$ cat config.mk
export PLATFORM = ihp-sg13g2
export DESIGN_NAME = mem_access_unit_flat
export DESIGN_NICKNAME = d
export VERILOG_FILES = /design/src/rtl/mem_access_if.sv /design/src/rtl/mem_access_unit.sv /design/src/flat_wrapper.sv
export SDC_FILE = /design/constraint.sdc
export NUM_CORES = 1
export LEC_CHECK = 0
export BUFFER_PORTS_ARGS = -buffer_cell sg13g2_buf_4
export CORE_MARGIN = 20
export CORE_UTILIZATION = 52
export CTS_CLUSTER_SIZE = 6
export DETAILED_ROUTE_END_ITERATION = 10
export PLACE_DENSITY = 0.79
export SLEW_MARGIN = 20
export SYNTH_ARGS = -nofsm -noshare
export SYNTH_HDL_FRONTEND = slang
export SYNTH_SLANG_ARGS = --single-unit
$ cat constraint.sdc
create_clock -name clk -period 1.1 [get_ports clk]
set_input_delay 0.055 -clock clk [delete_from_list [all_inputs] [get_ports clk]]
set_output_delay 0.055 -clock clk [all_outputs]
set_load 0.02 [all_outputs]
$ cat src/rtl/mem_access_if.sv
// Request/response and datamem bus of the memory-stage load/store unit.
// slave: load/store unit side; master: pipeline + datamem side.
interface mem_access_if #(
  parameter int ADDR_W = 32,
  parameter int IW     = 7
);
  logic              req_valid;
  logic              req_ready;
  logic              req_write;
  logic [1:0]        req_size;
  logic              req_signed;
  logic [ADDR_W-1:0] req_addr;
  logic [31:0]       req_wdata;
  logic              resp_valid;
  logic [31:0]       resp_rdata;
  logic              resp_err;
  logic              mem_we;
  logic [IW-1:0]     mem_addr;
  logic [31:0]       mem_wdata;
  logic [31:0]       mem_rdata;

  modport slave (
    input  req_valid, req_write, req_size,
    input  req_signed, req_addr, req_wdata,
    input  mem_rdata,
    output req_ready, resp_valid, resp_rdata,
    output resp_err, mem_we, mem_addr, mem_wdata
  );

  modport master (
    output req_valid, req_write, req_size,
    output req_signed, req_addr, req_wdata,
    output mem_rdata,
    input  req_ready, resp_valid, resp_rdata,
    input  resp_err, mem_we, mem_addr, mem_wdata
  );
endinterface

$ cat src/rtl/mem_access_unit.sv
// Memory-stage load/store unit: byte/half/word requests -> word datamem
// accesses, sub-word stores as read-modify-write, one-cycle response.
// Ports: clk, reset_n (async, active-low), bus (mem_access_if.slave):
//   req_* handshake in, resp_* pulse out, mem_* to combinational datamem.
// Macro MISALIGN_TRAP_EN: misaligned half/word -> error instead of masking.
module mem_access_unit #(
  parameter int ADDR_W = 32,
  parameter int DEPTH  = 128
) (
  input  logic         clk,
  input  logic         reset_n,
  mem_access_if.slave  bus
);
  localparam int IW   = $clog2(DEPTH);
  localparam int HI_W = ADDR_W - 2;

  typedef enum logic [1:0] {
    S_IDLE,
    S_READ,
    S_WRITE,
    S_RESP
  } state_t;

  state_t        r_state;
  logic          r_ready;
  logic          r_write;
  logic [1:0]    r_size;
  logic          r_signed;
  logic [1:0]    r_lane;
  logic [15:0]   r_wdata;
  logic          r_resp_valid;
  logic [31:0]   r_resp_rdata;
  logic          r_resp_err;
  logic          r_we;
  logic [IW-1:0] r_maddr;
  logic [31:0]   r_mwdata;

  logic [HI_W-1:0] w_hi;
  logic [IW-1:0]   w_idx;
  logic            w_range;
  logic            w_mis;
  logic            w_err;
  logic            w_word_st;
  logic [31:0]     w_shift;
  logic [7:0]      w_byte;
  logic [15:0]     w_half;
  logic [31:0]     w_ldata;
  logic [31:0]     w_merged;

  assign w_hi    = bus.req_addr[ADDR_W-1:2];
  assign w_idx   = bus.req_addr[IW+1:2];
  assign w_range = (w_hi >= HI_W'(DEPTH));

`ifdef MISALIGN_TRAP_EN
  assign w_mis = ((bus.req_size == 2'b01) && bus.req_addr[0])
              || ((bus.req_size == 2'b10) && (bus.req_addr[1:0] != 2'b00));
`else
  // Misaligned accesses simply drop the low address bits.
  assign w_mis = 1'b0;
`endif

  assign w_err = w_range || w_mis || (bus.req_size == 2'b11);
  assign w_word_st = !w_err && bus.req_write
                  && (bus.req_size == 2'b10);

  // Lane extraction and merge both work on the live READ word.
  always_comb begin
    w_shift  = bus.mem_rdata >> {r_lane, 3'b000};
    w_byte   = w_shift[7:0];
    w_half   = r_lane[1] ? bus.mem_rdata[31:16]
                         : bus.mem_rdata[15:0];
    w_ldata  = bus.mem_rdata;
    w_merged = bus.mem_rdata;
    case (r_size)
      2'b00: begin
        w_ldata = r_signed ? {{24{w_byte[7]}}, w_byte}
                           : {24'b0, w_byte};
        w_merged[{r_lane, 3'b000} +: 8] = r_wdata[7:0];
      end
      2'b01: begin
        w_ldata = r_signed ? {{16{w_half[15]}}, w_half}
                           : {16'b0, w_half};
        if (r_lane[1]) w_merged[31:16] = r_wdata;
        else           w_merged[15:0]  = r_wdata;
      end
      default: ;
    endcase
  end

  always_ff @(posedge clk or negedge reset_n) begin
    if (!reset_n) begin
      r_state      <= S_IDLE;
      r_ready      <= 1'b0;
      r_write      <= 1'b0;
      r_size       <= 2'b00;
      r_signed     <= 1'b0;
      r_lane       <= 2'b00;
      r_wdata      <= '0;
      r_resp_valid <= 1'b0;
      r_resp_rdata <= '0;
      r_resp_err   <= 1'b0;
      r_we         <= 1'b0;
      r_maddr      <= '0;
      r_mwdata     <= '0;
    end else begin
      r_resp_valid <= 1'b0;
      r_resp_rdata <= '0;
      r_resp_err   <= 1'b0;
      r_we         <= 1'b0;
      r_maddr      <= '0;
      r_mwdata     <= '0;
      case (r_state)
        S_IDLE: begin
          r_ready <= 1'b1;
          if (bus.req_valid && r_ready) begin
            r_ready  <= 1'b0;
            r_write  <= bus.req_write;
            r_size   <= bus.req_size;
            r_signed <= bus.req_signed;
            r_lane   <= bus.req_addr[1:0];
            r_wdata  <= bus.req_wdata[15:0];
            unique case (1'b1)
              w_err: begin
                r_state      <= S_RESP;
                r_resp_valid <= 1'b1;
                r_resp_err   <= 1'b1;
              end
              w_word_st: begin
                r_state  <= S_WRITE;
                r_we     <= 1'b1;
                r_maddr  <= w_idx;
                r_mwdata <= bus.req_wdata;
              end
              default: begin
                r_state <= S_READ;
                r_maddr <= w_idx;
              end
            endcase
          end
        end
        S_READ: begin
          if (r_write) begin
            r_state  <= S_WRITE;
            r_we     <= 1'b1;
            r_maddr  <= r_maddr;
            r_mwdata <= w_merged;
          end else begin
            r_state      <= S_RESP;
            r_resp_valid <= 1'b1;
            r_resp_rdata <= w_ldata;
          end
        end
        S_WRITE: begin
          r_state      <= S_RESP;
          r_resp_valid <= 1'b1;
        end
        default: begin
          r_state <= S_IDLE;
          r_ready <= 1'b1;
        end
      endcase
    end
  end

  assign bus.req_ready  = r_ready;
  assign bus.resp_valid = r_resp_valid;
  assign bus.resp_rdata = r_resp_rdata;
  assign bus.resp_err   = r_resp_err;
  assign bus.mem_we     = r_we;
  assign bus.mem_addr   = r_maddr;
  assign bus.mem_wdata  = r_mwdata;
endmodule

$ cat src/flat_wrapper.sv
// flat-port wrapper written by rule: the top's interface ports become plain ports
module mem_access_unit_flat 
#(
  parameter int ADDR_W = 32,
  parameter int DEPTH  = 128
)
  (clk, reset_n, bus_req_valid, bus_req_write, bus_req_size, bus_req_signed, bus_req_addr, bus_req_wdata, bus_mem_rdata, bus_req_ready, bus_resp_valid, bus_resp_rdata, bus_resp_err, bus_mem_we, bus_mem_addr, bus_mem_wdata);
  mem_access_if #(.ADDR_W(ADDR_W), .IW(7)) bus_i ();
  input  logic clk;
  input  logic reset_n;
  input wire logic [$bits(bus_i.req_valid)-1:0] bus_req_valid;
  input wire logic [$bits(bus_i.req_write)-1:0] bus_req_write;
  input wire logic [$bits(bus_i.req_size)-1:0] bus_req_size;
  input wire logic [$bits(bus_i.req_signed)-1:0] bus_req_signed;
  input wire logic [$bits(bus_i.req_addr)-1:0] bus_req_addr;
  input wire logic [$bits(bus_i.req_wdata)-1:0] bus_req_wdata;
  input wire logic [$bits(bus_i.mem_rdata)-1:0] bus_mem_rdata;
  output wire logic [$bits(bus_i.req_ready)-1:0] bus_req_ready;
  output wire logic [$bits(bus_i.resp_valid)-1:0] bus_resp_valid;
  output wire logic [$bits(bus_i.resp_rdata)-1:0] bus_resp_rdata;
  output wire logic [$bits(bus_i.resp_err)-1:0] bus_resp_err;
  output wire logic [$bits(bus_i.mem_we)-1:0] bus_mem_we;
  output wire logic [$bits(bus_i.mem_addr)-1:0] bus_mem_addr;
  output wire logic [$bits(bus_i.mem_wdata)-1:0] bus_mem_wdata;
  assign bus_i.req_valid = bus_req_valid;
  assign bus_i.req_write = bus_req_write;
  assign bus_i.req_size = bus_req_size;
  assign bus_i.req_signed = bus_req_signed;
  assign bus_i.req_addr = bus_req_addr;
  assign bus_i.req_wdata = bus_req_wdata;
  assign bus_i.mem_rdata = bus_mem_rdata;
  assign bus_req_ready = bus_i.req_ready;
  assign bus_resp_valid = bus_i.resp_valid;
  assign bus_resp_rdata = bus_i.resp_rdata;
  assign bus_resp_err = bus_i.resp_err;
  assign bus_mem_we = bus_i.mem_we;
  assign bus_mem_addr = bus_i.mem_addr;
  assign bus_mem_wdata = bus_i.mem_wdata;
  mem_access_unit #(.ADDR_W(ADDR_W), .DEPTH(DEPTH)) u_core (.clk(clk), .reset_n(reset_n), .bus(bus_i));
endmodule
==> flow_metrics.env, run 1 <==
export IMPL_ys_warn_count=1
export IMPL_cp_top_family="simple AND/OR/NAND/NOR gates"
export IMPL_failed_checks="fanout limit"
export IMPL_num_nets_final=969
export IMPL_ant_nets=0
export IMPL_hold_viol_final=0
export IMPL_clock_root_buffer="buf_4"
export IMPL_clk_pin_slew_ps=40
export IMPL_grt_pass1_wl_mm=41.77
export IMPL_ff2ff_path_depth=6
export IMPL_end_kind="flop"
export IMPL_dp_slack_ps=-30.34
export IMPL_grt_pass1_vias=5581
export IMPL_start_util=0.5440
export IMPL_power_total_w=0.01360
export IMPL_sw_frac_of_total=0.2937
export IMPL_fin_crit_ps=1079
export IMPL_intPower_w=0.009605
export IMPL_ys_seq_area_frac=0.5180
export IMPL_hold_class="in -> reg"
export IMPL_wl_per_cell_um=32.35
export IMPL_critPathSlowestCell="dfrbpq_2"
export IMPL_track_usage=0.1216
export IMPL_antenna_found_initial=0
export IMPL_cpPeakStageDelay_ps=220
export IMPL_syn_area_um2=9362
export IMPL_final_setup_skew_ps=6.258
export IMPL_pin_count=178
export IMPL_rows=34
export IMPL_synth_compound_area_frac=0.2058
export IMPL_drt_wl_total_mm=28.37
export IMPL_grt_max_degree=17
export IMPL_cts_buffers=17
export IMPL_final_instance_count_excl_fill=877
export IMPL_ir_drop_mv=11.62
export IMPL_crit_buf_inv=2
export IMPL_slew_violations=0
export IMPL_wl_metal2_mm=14.17
export IMPL_rsz0062_at_grt="yes"
export IMPL_synth_mux_area_frac=0.02364
export IMPL_regToRegStartpoint="u_core.r_lane[1]$_DFFE_PN0P_"
export IMPL_yosys_area_share_xor_xnor=0
export IMPL_die_area_um2=30340
export IMPL_post_route_cell_area_um2=14230
export IMPL_drc_errors=0
export IMPL_p_sw_w=0.003995
export IMPL_area_growth_pct=52.02
export IMPL_crit_type="reg -> reg"
export IMPL_tapCellCount=0
export IMPL_startpoint_type="flop"
export IMPL_drv_fanout=1
export IMPL_hold_ws_ps=32.10
export IMPL_period_share=0.9805
export IMPL_layout_setup_ws_ps=21.47
export IMPL_crit_required_ps=1320
export IMPL_h_tree_depth=4
export IMPL_port_buffers=177
export IMPL_crit_start="u_core.r_lane[1]$_DFFE_PN0P_"
export IMPL_relSlewSlack=0.8987
export IMPL_firstDrtPassIters=5
export IMPL_vias_per_cell=6.580
export IMPL_synthesis_nets=637
export IMPL_placedCellCount=760
export IMPL_powerDensity_nw_per_um2=955.6
export IMPL_clk_latency_ps=340
export IMPL_post_synth_cell_area_avg_um2=17.53
export IMPL_p_clk_frac=0.154
export IMPL_crit_arrival_ps=1300
export IMPL_run_status="finished, violations left"
export IMPL_hold_depth=4
export IMPL_metal4RoutedLength_mm=2.749
export IMPL_ys_ff_latch=99
export IMPL_vias=5771
export IMPL_routabilityCongestion=0.6120
export IMPL_die_h_um=174.2
export IMPL_hold_path_end="u_core.r_write$_DFFE_PN0P_"
export IMPL_synth_comb_area_leader="compound AO/OA/AOI/OAI gates"
export IMPL_coreArea_um2=17210
export IMPL_clockBufferDepth=2
export IMPL_yosys_area_share_simple=0.1704
export IMPL_layout_drive_gt1_share=0.3079
export IMPL_rrSetupSlack_ps=20
export IMPL_yosys_cell_types_count=30
export IMPL_post_dp_cell_area_um2=12230
export IMPL_metal3_length_mm=11.37
export IMPL_cp_cell_sequence="buf_2 > nor2_2 > nand2b_2 > buf_1 > a221oi_1 > o21ai_1"
export IMPL_layout_commonest_cell="buf_4"
export IMPL_leakage_nw=339.9
export IMPL_seqPwrFrac=0.486
export IMPL_power_frac_comb=0.361
export IMPL_tightestPinTransition_ps=253.9
export IMPL_setup_viol_count_final=0
export IMPL_dp_hpwl_mm=20.22
export IMPL_crit_path_max_fanout=7
export IMPL_syn_inst=534
export IMPL_gr_total_overflow=0
export IMPL_die_w_um=174.2
export IMPL_r2r_end="u_core.bus.mem_wdata[15]$_DFF_PN0_"
export IMPL_min_from="bus_req_valid"
export IMPL_final_cell_mix="buf_4, dfrbpq_1, dlygate4sd3_1"
export IMPL_routed_top_layer="Metal5"
export IMPL_diodes=0
export IMPL_drv_cap=0
export IMPL_cts_tree="built"
export IMPL_cts_sink_count=99
export IMPL_drt_iter0_markers=539
export IMPL_fmaxAchievable_ghz=0.9272
state kept, by name, indices dropped and copies added (netlist names):
| name | flops |
|---|---|
| u_core.r_size | 2 |
| u_core.bus.resp_err | 1 |
| u_core.bus.req_ready | 1 |
| u_core.r_lane | 2 |
| u_core.bus.mem_we | 1 |
| u_core.bus.resp_valid | 1 |
| u_core.r_write | 1 |
| u_core.bus.mem_wdata | 32 |
| u_core.r_state | 2 |
| u_core.r_wdata | 16 |
| u_core.r_signed | 1 |
| u_core.bus.resp_rdata | 32 |
| u_core.bus.mem_addr | 7 |
timing repair:
item | CTS | global route
setup endpoints to repair | 5 | 71
pin swaps | 0 | 9
resized for setup | 3 | 38
endpoints found under the hold margin | 93 | 2
setup buffers | 0 | 10
hold buffers | 77 | 1
worst reg2reg max path, stage by stage, from the launching register on:
cell and delay [ps]:
dfrbpq_2 220, buf_2 130, nor2_2 120, nand2b_2 140, buf_1 110, a221oi_1 170, o21ai_1 90
cell usage after synthesis (all sizes together):
| cell | number | area share |
|---|---|---|
| a21o | 40 | 0.054 |
| or2 | 13 | 0.013 |
| dfrbpq | 99 | 0.52 |
| nor2b | 15 | 0.015 |
| a221oi | 26 | 0.040 |
| nand3 | 18 | 0.017 |
| o21ai | 66 | 0.064 |
| a22oi | 9 | 0.010 |
| mux2 | 8 | 0.016 |
| nand2b | 6 | 0.0058 |
| nor2 | 10 | 0.0089 |
| nand2 | 30 | 0.023 |
| and3 | 19 | 0.026 |
| and4 | 2 | 0.0031 |
| and2 | 10 | 0.0097 |
| nor3 | 18 | 0.018 |
| mux4 | 2 | 0.0081 |
| nand4 | 17 | 0.020 |
| nor4 | 5 | 0.010 |
| buf | 53 | 0.065 |
| a21oi | 38 | 0.037 |
| inv | 30 | 0.018 |
metal layers:
layer | vias to the layer above | track usage
Metal1 | 2672 | -
Metal3 | 435 | 0.1721
Metal5 | - | 0
Metal4 | 12 | 0.006066
Metal2 | 2652 | 0.3280
per-stage QoR:
step | setup TNS (ps) | utilization
global placement | 0 | 0.7104
CTS | 0 | 0.8114
floorplan | 0 | -
global route | -182.6 | 0.8269
finish | 0 | 0.8269
detailed placement | -147.2 | 0.7104
cells by family after synthesis:
| logic type | count (synthesis) |
|---|---|
| flip-flops | 99 |
| AND/OR/NAND/NOR | 163 |
| buffers and inverters | 83 |
| multiplexers | 10 |
| AO/OA/AOI/OAI | 179 |
worst max-delay path by stage:
stage | slack (ps) | depth (start not counted) | endpoint
finish | 20 | 6 | u_core.bus.mem_wdata[15]$_DFF_PN0_
global route | -30 | 7 | u_core.bus.mem_wdata[23]$_DFF_PN0_
CTS | 0.3 | 5 | u_core.bus.mem_wdata[17]$_DFF_PN0_
detailed placement | -30 | 7 | u_core.bus.mem_wdata[27]$_DFF_PN0_
global placement | 8 | 5 | u_core.bus.mem_wdata[9]$_DFF_PN0_
floorplan | 120 | 6 | u_core.bus.mem_wdata[24]$_DFF_PN0_
power by group through the flow:
stage | logic, W | registers (W) | clock network, W
floorplan | 0.00246 | 0.00668 | 0
global placement | 0.00412 | 0.00659 | 0
detailed placement | 0.00425 | 0.00661 | 0
CTS | 0.00447 | 0.00655 | 0.00209
global route | 0.00522 | 0.00666 | 0.00224
finish | 0.00490 | 0.00660 | 0.00209
layout make-up:
class | count | area, um2
Sequential cell | 99 | 4857
Inverter | 30 | 165.1
Multi-Input combinational cell | 352 | 3841
Fill cell | 584 | 2979
Clock buffer | 17 | 391.9
Clock inverter | 13 | 70.76
Timing Repair Buffer | 366 | 4906
Power figures use the tool's default switching activity.
==> run 2: changes to the inputs <==
Settings changed: ABC_AREA set to 1, CORE_UTILIZATION 52 to 54, PLACE_DENSITY 0.79 to 0.8.
==> run 2 against run 1 <==
Net effect:
- the flow finishes with violations (fanout limit, setup timing)
- final cell count increased by 23%
- sequential power is 2% lower
- worst hold slack improved by 3.0 ps
- sequential cell count unchanged
- critical path depth increased by 7
- area after synthesis rose by 9.1%
==> flow_metrics.env, run 2 <==
export IMPL_p_clk_frac=0.144
export IMPL_drv_fanout=1
export IMPL_fin_crit_ps=1101
export IMPL_layout_setup_ws_ps=-1.418
export IMPL_yosys_top_cells_count="nand2_1, o21ai_1, dfrbpq_1"
export IMPL_p_sw_w=0.004917
export IMPL_use_metal4=0.01159
export IMPL_firstDrtPassIters=4
export IMPL_ys_seq_area_frac=0.4749
export IMPL_post_dp_cell_area_um2=13380
export IMPL_dp_slack_ps=4.478
export IMPL_hold_viol_final=0
export IMPL_ff2ff_path_depth=9
export IMPL_top_usage_layer="Metal2"
export IMPL_setup_viol_count_final=1
export IMPL_syn_inst=715
export IMPL_area_growth_pct=50.02
export IMPL_cts_sink_count=99
export IMPL_leakage_nw=334.3
export IMPL_crit_buf_inv=4
export IMPL_seqPwrFrac=0.441
export IMPL_min_from="bus_mem_rdata[1]"
export IMPL_ys_warn_count=1
export IMPL_syn_area_um2=10220
export IMPL_crit_arrival_ps=1320
export IMPL_num_nets_final=1172
export IMPL_synth_area_top_cells="dfrbpq_1, nand2_1, o21ai_1"
export IMPL_layout_commonest_cell="buf_4"
export IMPL_crit_start="bus_req_size[1]"
export IMPL_pin_count=178
export IMPL_placedCellCount=958
export IMPL_fmaxAchievable_ghz=0.9079
export IMPL_cp_top_family="buffers and inverters"
export IMPL_die_h_um=177.5
export IMPL_post_route_cell_area_um2=15320
export IMPL_wl_per_cell_um=28.91
export IMPL_tightestPinTransition_ps=240.1
export IMPL_vias=6574
export IMPL_crit_required_ps=1320
export IMPL_clockBufferDepth=2
export IMPL_rrSetupSlack_ps=20
export IMPL_yosysTopAreaCellShare=0.4749
export IMPL_drt_wl_total_mm=31.22
export IMPL_grt_pass1_vias=6341
export IMPL_final_setup_skew_ps=7.108
export IMPL_antenna_found_initial=0
export IMPL_drt_iter0_markers=524
export IMPL_synthesis_nets=818
export IMPL_diodes=0
export IMPL_setup_tns_final_ps=-1.418
export IMPL_post_synth_cell_area_avg_um2=14.29
export IMPL_cts_buffers=17
export IMPL_sw_frac_of_total=0.3366
export IMPL_crit_type="in -> reg"
export IMPL_grt_max_degree=17
export IMPL_rsz0062_at_grt="yes"
export IMPL_routabilityCongestion=0.5961
export IMPL_cp_cell_sequence="dlygate4sd3_1 > buf_4 > nand2_1 > nand2_1 > nor2_2 > nand2_2 > nor2_2 > nand2_2 > nor2_2 > buf_8 > buf_8 > nand2_2 > nand2_1"
export IMPL_failed_checks="fanout limit, setup timing"
export IMPL_fill_cells=649
export IMPL_end_kind="flop"
export IMPL_r2r_end="u_core.bus.mem_wdata[8]$_DFF_PN0_"
export IMPL_ys_ff_latch=99
export IMPL_drv_cap=0
export IMPL_die_area_um2=31520
export IMPL_grt_pass1_wl_mm=45.57
export IMPL_run_status="finished, violations left"
export IMPL_cpPeakStageDelay_ps=380
export IMPL_startpoint_type="input pin"
export IMPL_relSlewSlack=0.9042
export IMPL_hold_depth=3
export IMPL_synth_ff_type="dfrbpq_1"
export IMPL_powerDensity_nw_per_um2=953.2
export IMPL_ir_drop_mv=23.91
export IMPL_period_share=1.001
export IMPL_final_instance_count_excl_fill=1080
export IMPL_coreArea_um2=18160
export IMPL_clock_root_buffer="buf_4"
export IMPL_die_w_um=177.5
export IMPL_drc_errors=0
export IMPL_track_usage=0.1291
export IMPL_power_frac_comb=0.416
export IMPL_synth_top_area_cell="dfrbpq_1"
export IMPL_h_tree_depth=4
export IMPL_port_buffers=177
export IMPL_start_util=0.5624
export IMPL_slew_violations=0
export IMPL_cts_tree="built"
export IMPL_tapCellCount=0
export IMPL_metal3_usage=0.1885
export IMPL_hold_path_end="u_core.bus.resp_rdata[1]$_DFF_PN0_"
export IMPL_layout_drive_gt1_share=0.2935
export IMPL_grt_util_metal2=0.3352
export IMPL_ant_nets=0
export IMPL_gr_total_overflow=0
export IMPL_intPower_w=0.009689
export IMPL_hold_class="in -> reg"
export IMPL_crit_path_max_fanout=8
export IMPL_dp_hpwl_mm=23.19
export IMPL_yosys_cell_types_count=24
export IMPL_rows=35
export IMPL_clk_pin_slew_ps=40
export IMPL_utilization=0.8438
export IMPL_clk_latency_ps=340
export IMPL_vias_per_cell=6.087
export IMPL_yosys_cell_count_top_type="nand2_1"
export IMPL_regToRegStartpoint="u_core.r_lane[1]$_DFFE_PN0P_"
export IMPL_critPathSlowestCell="dlygate4sd3_1"
export IMPL_final_cell_mix="buf_4, nand2_1, o21ai_1"
run 2: changes by cell type in the layout (fill, tap and decap cells not counted), moves of 15 or more:
cell and change:
a21o_1 -38, and3_1 -19, nand4_1 -17, a221oi_1 -21, o21ai_1 +37, nand2_2 +37
inv_1 +31, a22oi_1 +32, nand2_1 +144, nor2_2 +15, nor2_1 +21
run 2: area by class of cell:
| class | count | area [um2] | area share |
|---|---|---|---|
| clock buffer | 17 | 391.9 | 0.02557 |
| clock inverter | 13 | 70.76 | 0.004618 |
| inverter | 70 | 413.7 | 0.02700 |
| multi-input combinational | 503 | 4527 | 0.2954 |
| sequential | 99 | 4854 | 0.3167 |
| timing repair buffer | 378 | 5068 | 0.3307 |
run 2: cells by family (layout without fill, tap and decap cells):
| group | Yosys count | in the layout | synth area share |
|---|---|---|---|
| AND/OR/NAND/NOR | 289 | 289 | 0.2295 |
| AO/OA/AOI/OAI | 203 | 203 | 0.1908 |
| buffers and inverters | 113 | 478 | 0.08527 |
| flip-flops | 99 | 99 | 0.4749 |
| multiplexers | 11 | 11 | 0.01954 |
run 2: how the worst max path moves through the flow:
stage	depth (start not counted)	slack [ps]	end
2_1_floorplan	8	140	u_core.bus.mem_wdata[22]$_DFF_PN0_
3_3_place_gp	7	50	u_core.bus.mem_wdata[20]$_DFF_PN0_
3_5_place_dp	5	4	u_core.bus.resp_rdata[4]$_DFF_PN0_
4_1_cts	7	4	u_core.bus.mem_wdata[7]$_DFF_PN0_
5_1_grt	7	-50	u_core.bus.resp_rdata[24]$_DFF_PN0_
6_report	13	-1	u_core.bus.mem_wdata[8]$_DFF_PN0_
run 2: worst register-to-register path, stage delays in order, from the launching register on:
cell and delay [ps]:
dfrbpq_2 220, inv_2 60, buf_4 120, buf_8 90, nand2_1 90, nor2_1 80, a21oi_1 50, o21ai_1 90
nand2_1 80, nand2_1 60
run 2: stage by stage:
stage	power [W]	hold WS, ps
floorplan	0.009582	146.3
global placement	0.01168	215.8
detailed placement	0.01184	214.4
CTS	0.01414	10.15
global route	0.01521	11.40
finish	0.01461	35.10
run 2: power by group through the flow:
stage	registers, W	clock network, W	logic, W
global route	0.00648	0.00225	0.00648
global placement	0.00644	0	0.00525
detailed placement	0.00645	0	0.00539
floorplan	0.00653	0	0.00306
finish	0.00644	0.00210	0.00607
CTS	0.00640	0.00210	0.00564
run 2: timing repair:
action | CTS | global route
setup buffers | 2 | 14
gates cloned | 0 | 0
gates resized for setup | 3 | 29
hold endpoints to repair | 94 | 1
hold buffers | 75 | 1
pin swaps | 0 | 10
setup endpoints to repair | 6 | 75
run 2: layer usage:
metal   up-vias  wire length, um  part of all wire
Metal2     2970            15850              0.51
Metal1     3160                -                 -
Metal3      437            12740              0.41
Metal4        7             2589             0.083
Metal5        -               42            0.0013
==> run 3: changes to the inputs <==
Settings changed: CAP_MARGIN set to 20, CORE_ASPECT_RATIO set to 0.7, SETUP_SLACK_MARGIN set to 0.02.
==> run 3 against run 2 <==
Net effect:
- the flow still finishes with violations (fanout limit, setup timing)
- design area is 3.0% higher
- register-to-register slack worse by 50 ps
- core utilization is 3.3 points higher
- worst hold slack worse by 19 ps
- sequential share of layout area is 0.91 points lower
- critical path depth is 4 lower
- non-clock buffer count is 3 higher
- critical path type is now reg -> reg
- clock skew is 1.1 ps higher
- critical endpoint is now u_core.bus.mem_wdata[11]$_DFF_PN0_
- total power is 11% higher
- clock power is 60% higher
==> flow_metrics.env, run 3 (synthesis gave the netlist of run 2 again) <==
export IMPL_run_status="finished, violations left"
export IMPL_failed_checks="fanout limit, setup timing"
export IMPL_drv_fanout=1
export IMPL_drt_iter0_markers=574
export IMPL_rrSetupSlack_ps=-30
export IMPL_die_h_um=155.1
export IMPL_drc_errors=0
export IMPL_ant_nets=0
export IMPL_layout_setup_ws_ps=-31.17
export IMPL_crit_end="u_core.bus.mem_wdata[11]$_DFF_PN0_"
export IMPL_h_tree_depth=4
export IMPL_dp_slack_ps=-53.99
export IMPL_startpoint_type="flop"
export IMPL_drt_wl_total_mm=33.06
export IMPL_dp_hpwl_mm=24.30
export IMPL_routabilityCongestion=0.5781
export IMPL_pin_count=178
export IMPL_slew_violations=0
export IMPL_crit_required_ps=1280
export IMPL_coreArea_um2=18000
export IMPL_grt_max_degree=17
export IMPL_regToRegStartpoint="u_core.r_lane[1]$_DFFE_PN0P_"
export IMPL_vias=6761
export IMPL_placedCellCount=974
export IMPL_tapCellCount=0
export IMPL_area_growth_pct=54.53
export IMPL_leakage_nw=319.5
export IMPL_layout_commonest_cell="buf_4"
export IMPL_crit_top_cell="nand2_1"
export IMPL_clock_root_buffer="buf_8"
export IMPL_r2r_end="u_core.bus.mem_wdata[11]$_DFF_PN0_"
export IMPL_crit_type="reg -> reg"
export IMPL_rows=29
export IMPL_firstDrtPassIters=4
export IMPL_cp_cell_sequence="buf_4 > buf_2 > buf_2 > nand2_1 > o21ai_1 > a22oi_1 > o21ai_1 > nand2_1 > nand2_1"
export IMPL_metal4RoutedLength_mm=2.421
export IMPL_crit_arrival_ps=1310
export IMPL_num_nets_final=1175
export IMPL_wl_per_cell_um=30.53
export IMPL_die_w_um=204.4
export IMPL_post_dp_cell_area_um2=13470
export IMPL_wl_metal2_mm=16.46
export IMPL_end_kind="flop"
export IMPL_antenna_found_initial=0
export IMPL_period_share=1.028
export IMPL_cts_sink_count=99
export IMPL_crit_path_max_fanout=8
export IMPL_fmaxAchievable_ghz=0.8840
export IMPL_die_area_um2=31690
export IMPL_final_setup_skew_ps=8.253
export IMPL_final_cell_mix="buf_4, nand2_1, o21ai_1"
export IMPL_fill_cells=548
export IMPL_cts_tree="built"
export IMPL_seqPwrFrac=0.400
export IMPL_grt_pass1_vias=6540
export IMPL_cp_depth=9
export IMPL_critPathSlowestCell="dfrbpq_2"
export IMPL_start_util=0.5677
export IMPL_fin_crit_ps=1131
export IMPL_hold_viol_final=0
export IMPL_diodes=0
export IMPL_setup_viol_count_final=1
export IMPL_cpPeakStageDelay_ps=230
export IMPL_grt_pass1_wl_mm=48.46
export IMPL_tightestPinTransition_ps=256.8
export IMPL_crit_start="u_core.r_lane[1]$_DFFE_PN0P_"
export IMPL_p_clk_frac=0.207
export IMPL_clk_pin_slew_ps=30
export IMPL_powerDensity_nw_per_um2=1026
export IMPL_hold_class="in -> reg"
export IMPL_cts_buffers=17
export IMPL_clockBufferDepth=2
export IMPL_crit_buf_inv=3
export IMPL_ff2ff_path_depth=9
export IMPL_clk_latency_ps=300
export IMPL_relSlewSlack=0.8976
export IMPL_sw_frac_of_total=0.3250
export IMPL_port_buffers=177
export IMPL_p_sw_w=0.005262
export IMPL_power_frac_comb=0.393
export IMPL_layout_drive_gt1_share=0.3121
export IMPL_intPower_w=0.01093
export IMPL_ir_drop_mv=27.41
export IMPL_final_instance_count_excl_fill=1083
export IMPL_metal3_length_mm=14.03
export IMPL_drv_cap=0
export IMPL_post_route_cell_area_um2=15790
export IMPL_gr_total_overflow=0
export IMPL_vias_per_cell=6.243
export IMPL_cp_top_family="buffers and inverters"
export IMPL_rsz0062_at_grt="yes"
export IMPL_track_usage=0.1354
==> run 3: cell count changes in the layout (fill, tap and decap cells not counted), sizes merged <==
cell / before / now
dlygate4sd3: 76 / 70
buf: 319 / 328
==> run 3: layout make-up <==
| type | instances | area (um2) | share of cell area |
|---|---|---|---|
| flip-flops and latches | 99 | 4855 | 0.3076 |
| clock inverters | 13 | 70.76 | 0.004483 |
| inverters | 70 | 413.7 | 0.02621 |
| clock buffers | 17 | 749.3 | 0.04747 |
| repair buffers | 381 | 5097 | 0.3229 |
| multi-input cells | 503 | 4600 | 0.2914 |
==> run 3: timing repair <==
action,4_1_cts,5_1_grt
setup buffers,3,7
pin swaps,2,10
gates resized for setup,13,52
endpoints found under the hold margin,85,1
setup endpoints to repair,40,80
hold buffers,69,1
==> run 3: how the worst min path moves through the flow <==
stage          depth (start not counted)              start                                  end
2_1_floorplan                          0            reset_n   u_core.bus.mem_addr[0]$_DFFE_PN0P_
3_3_place_gp                           3  bus_req_wdata[30]   u_core.bus.mem_wdata[30]$_DFF_PN0_
3_5_place_dp                           3  bus_req_wdata[19]   u_core.bus.mem_wdata[19]$_DFF_PN0_
4_1_cts                                3  bus_mem_rdata[14]  u_core.bus.resp_rdata[14]$_DFF_PN0_
5_1_grt                                3  bus_mem_rdata[13]  u_core.bus.resp_rdata[13]$_DFF_PN0_
6_report                               4    bus_req_size[0]          u_core.bus.mem_we$_DFF_PN0_
==> run 3: per-layer routing <==
layer   up-vias  GRT usage  part of all wire
Metal5        -          0            0.0047
Metal1     3167          -                 -
Metal2     3135     0.3411              0.50
Metal3      434     0.2083              0.42
Metal4       25   0.009200             0.073
==> run 3: power by group through the flow <==
| stage | clock network (W) | registers [W] | logic (W) |
|---|---|---|---|
| floorplan | 0 | 0.00653 | 0.00306 |
| global placement | 0 | 0.00645 | 0.00530 |
| detailed placement | 0 | 0.00648 | 0.00548 |
| CTS | 0.00336 | 0.00645 | 0.00580 |
| global route | 0.00350 | 0.00652 | 0.00678 |
| finish | 0.00335 | 0.00647 | 0.00637 |
==> run 3: stage by stage <==
step	TNS, ps	hold slack [ps]	util	power, W
after floorplan	0	146.3	-	0.009582
after detailed placement	-306.0	215.7	0.7486	0.01196
final	-31.17	16.27	0.8772	0.01619
after global placement	0	214.6	0.7482	0.01176
after global routing	-195.9	10.49	0.8772	0.01680
after CTS	0	4.693	0.8611	0.01561
==> run 3: worst reg2reg max path, stage by stage (launching register included) <==
cell and delay, ps:
dfrbpq_2 230, buf_4 140, buf_2 120, buf_2 110, nand2_1 50, o21ai_1 50
a22oi_1 70, o21ai_1 80, nand2_1 110, nand2_1 50
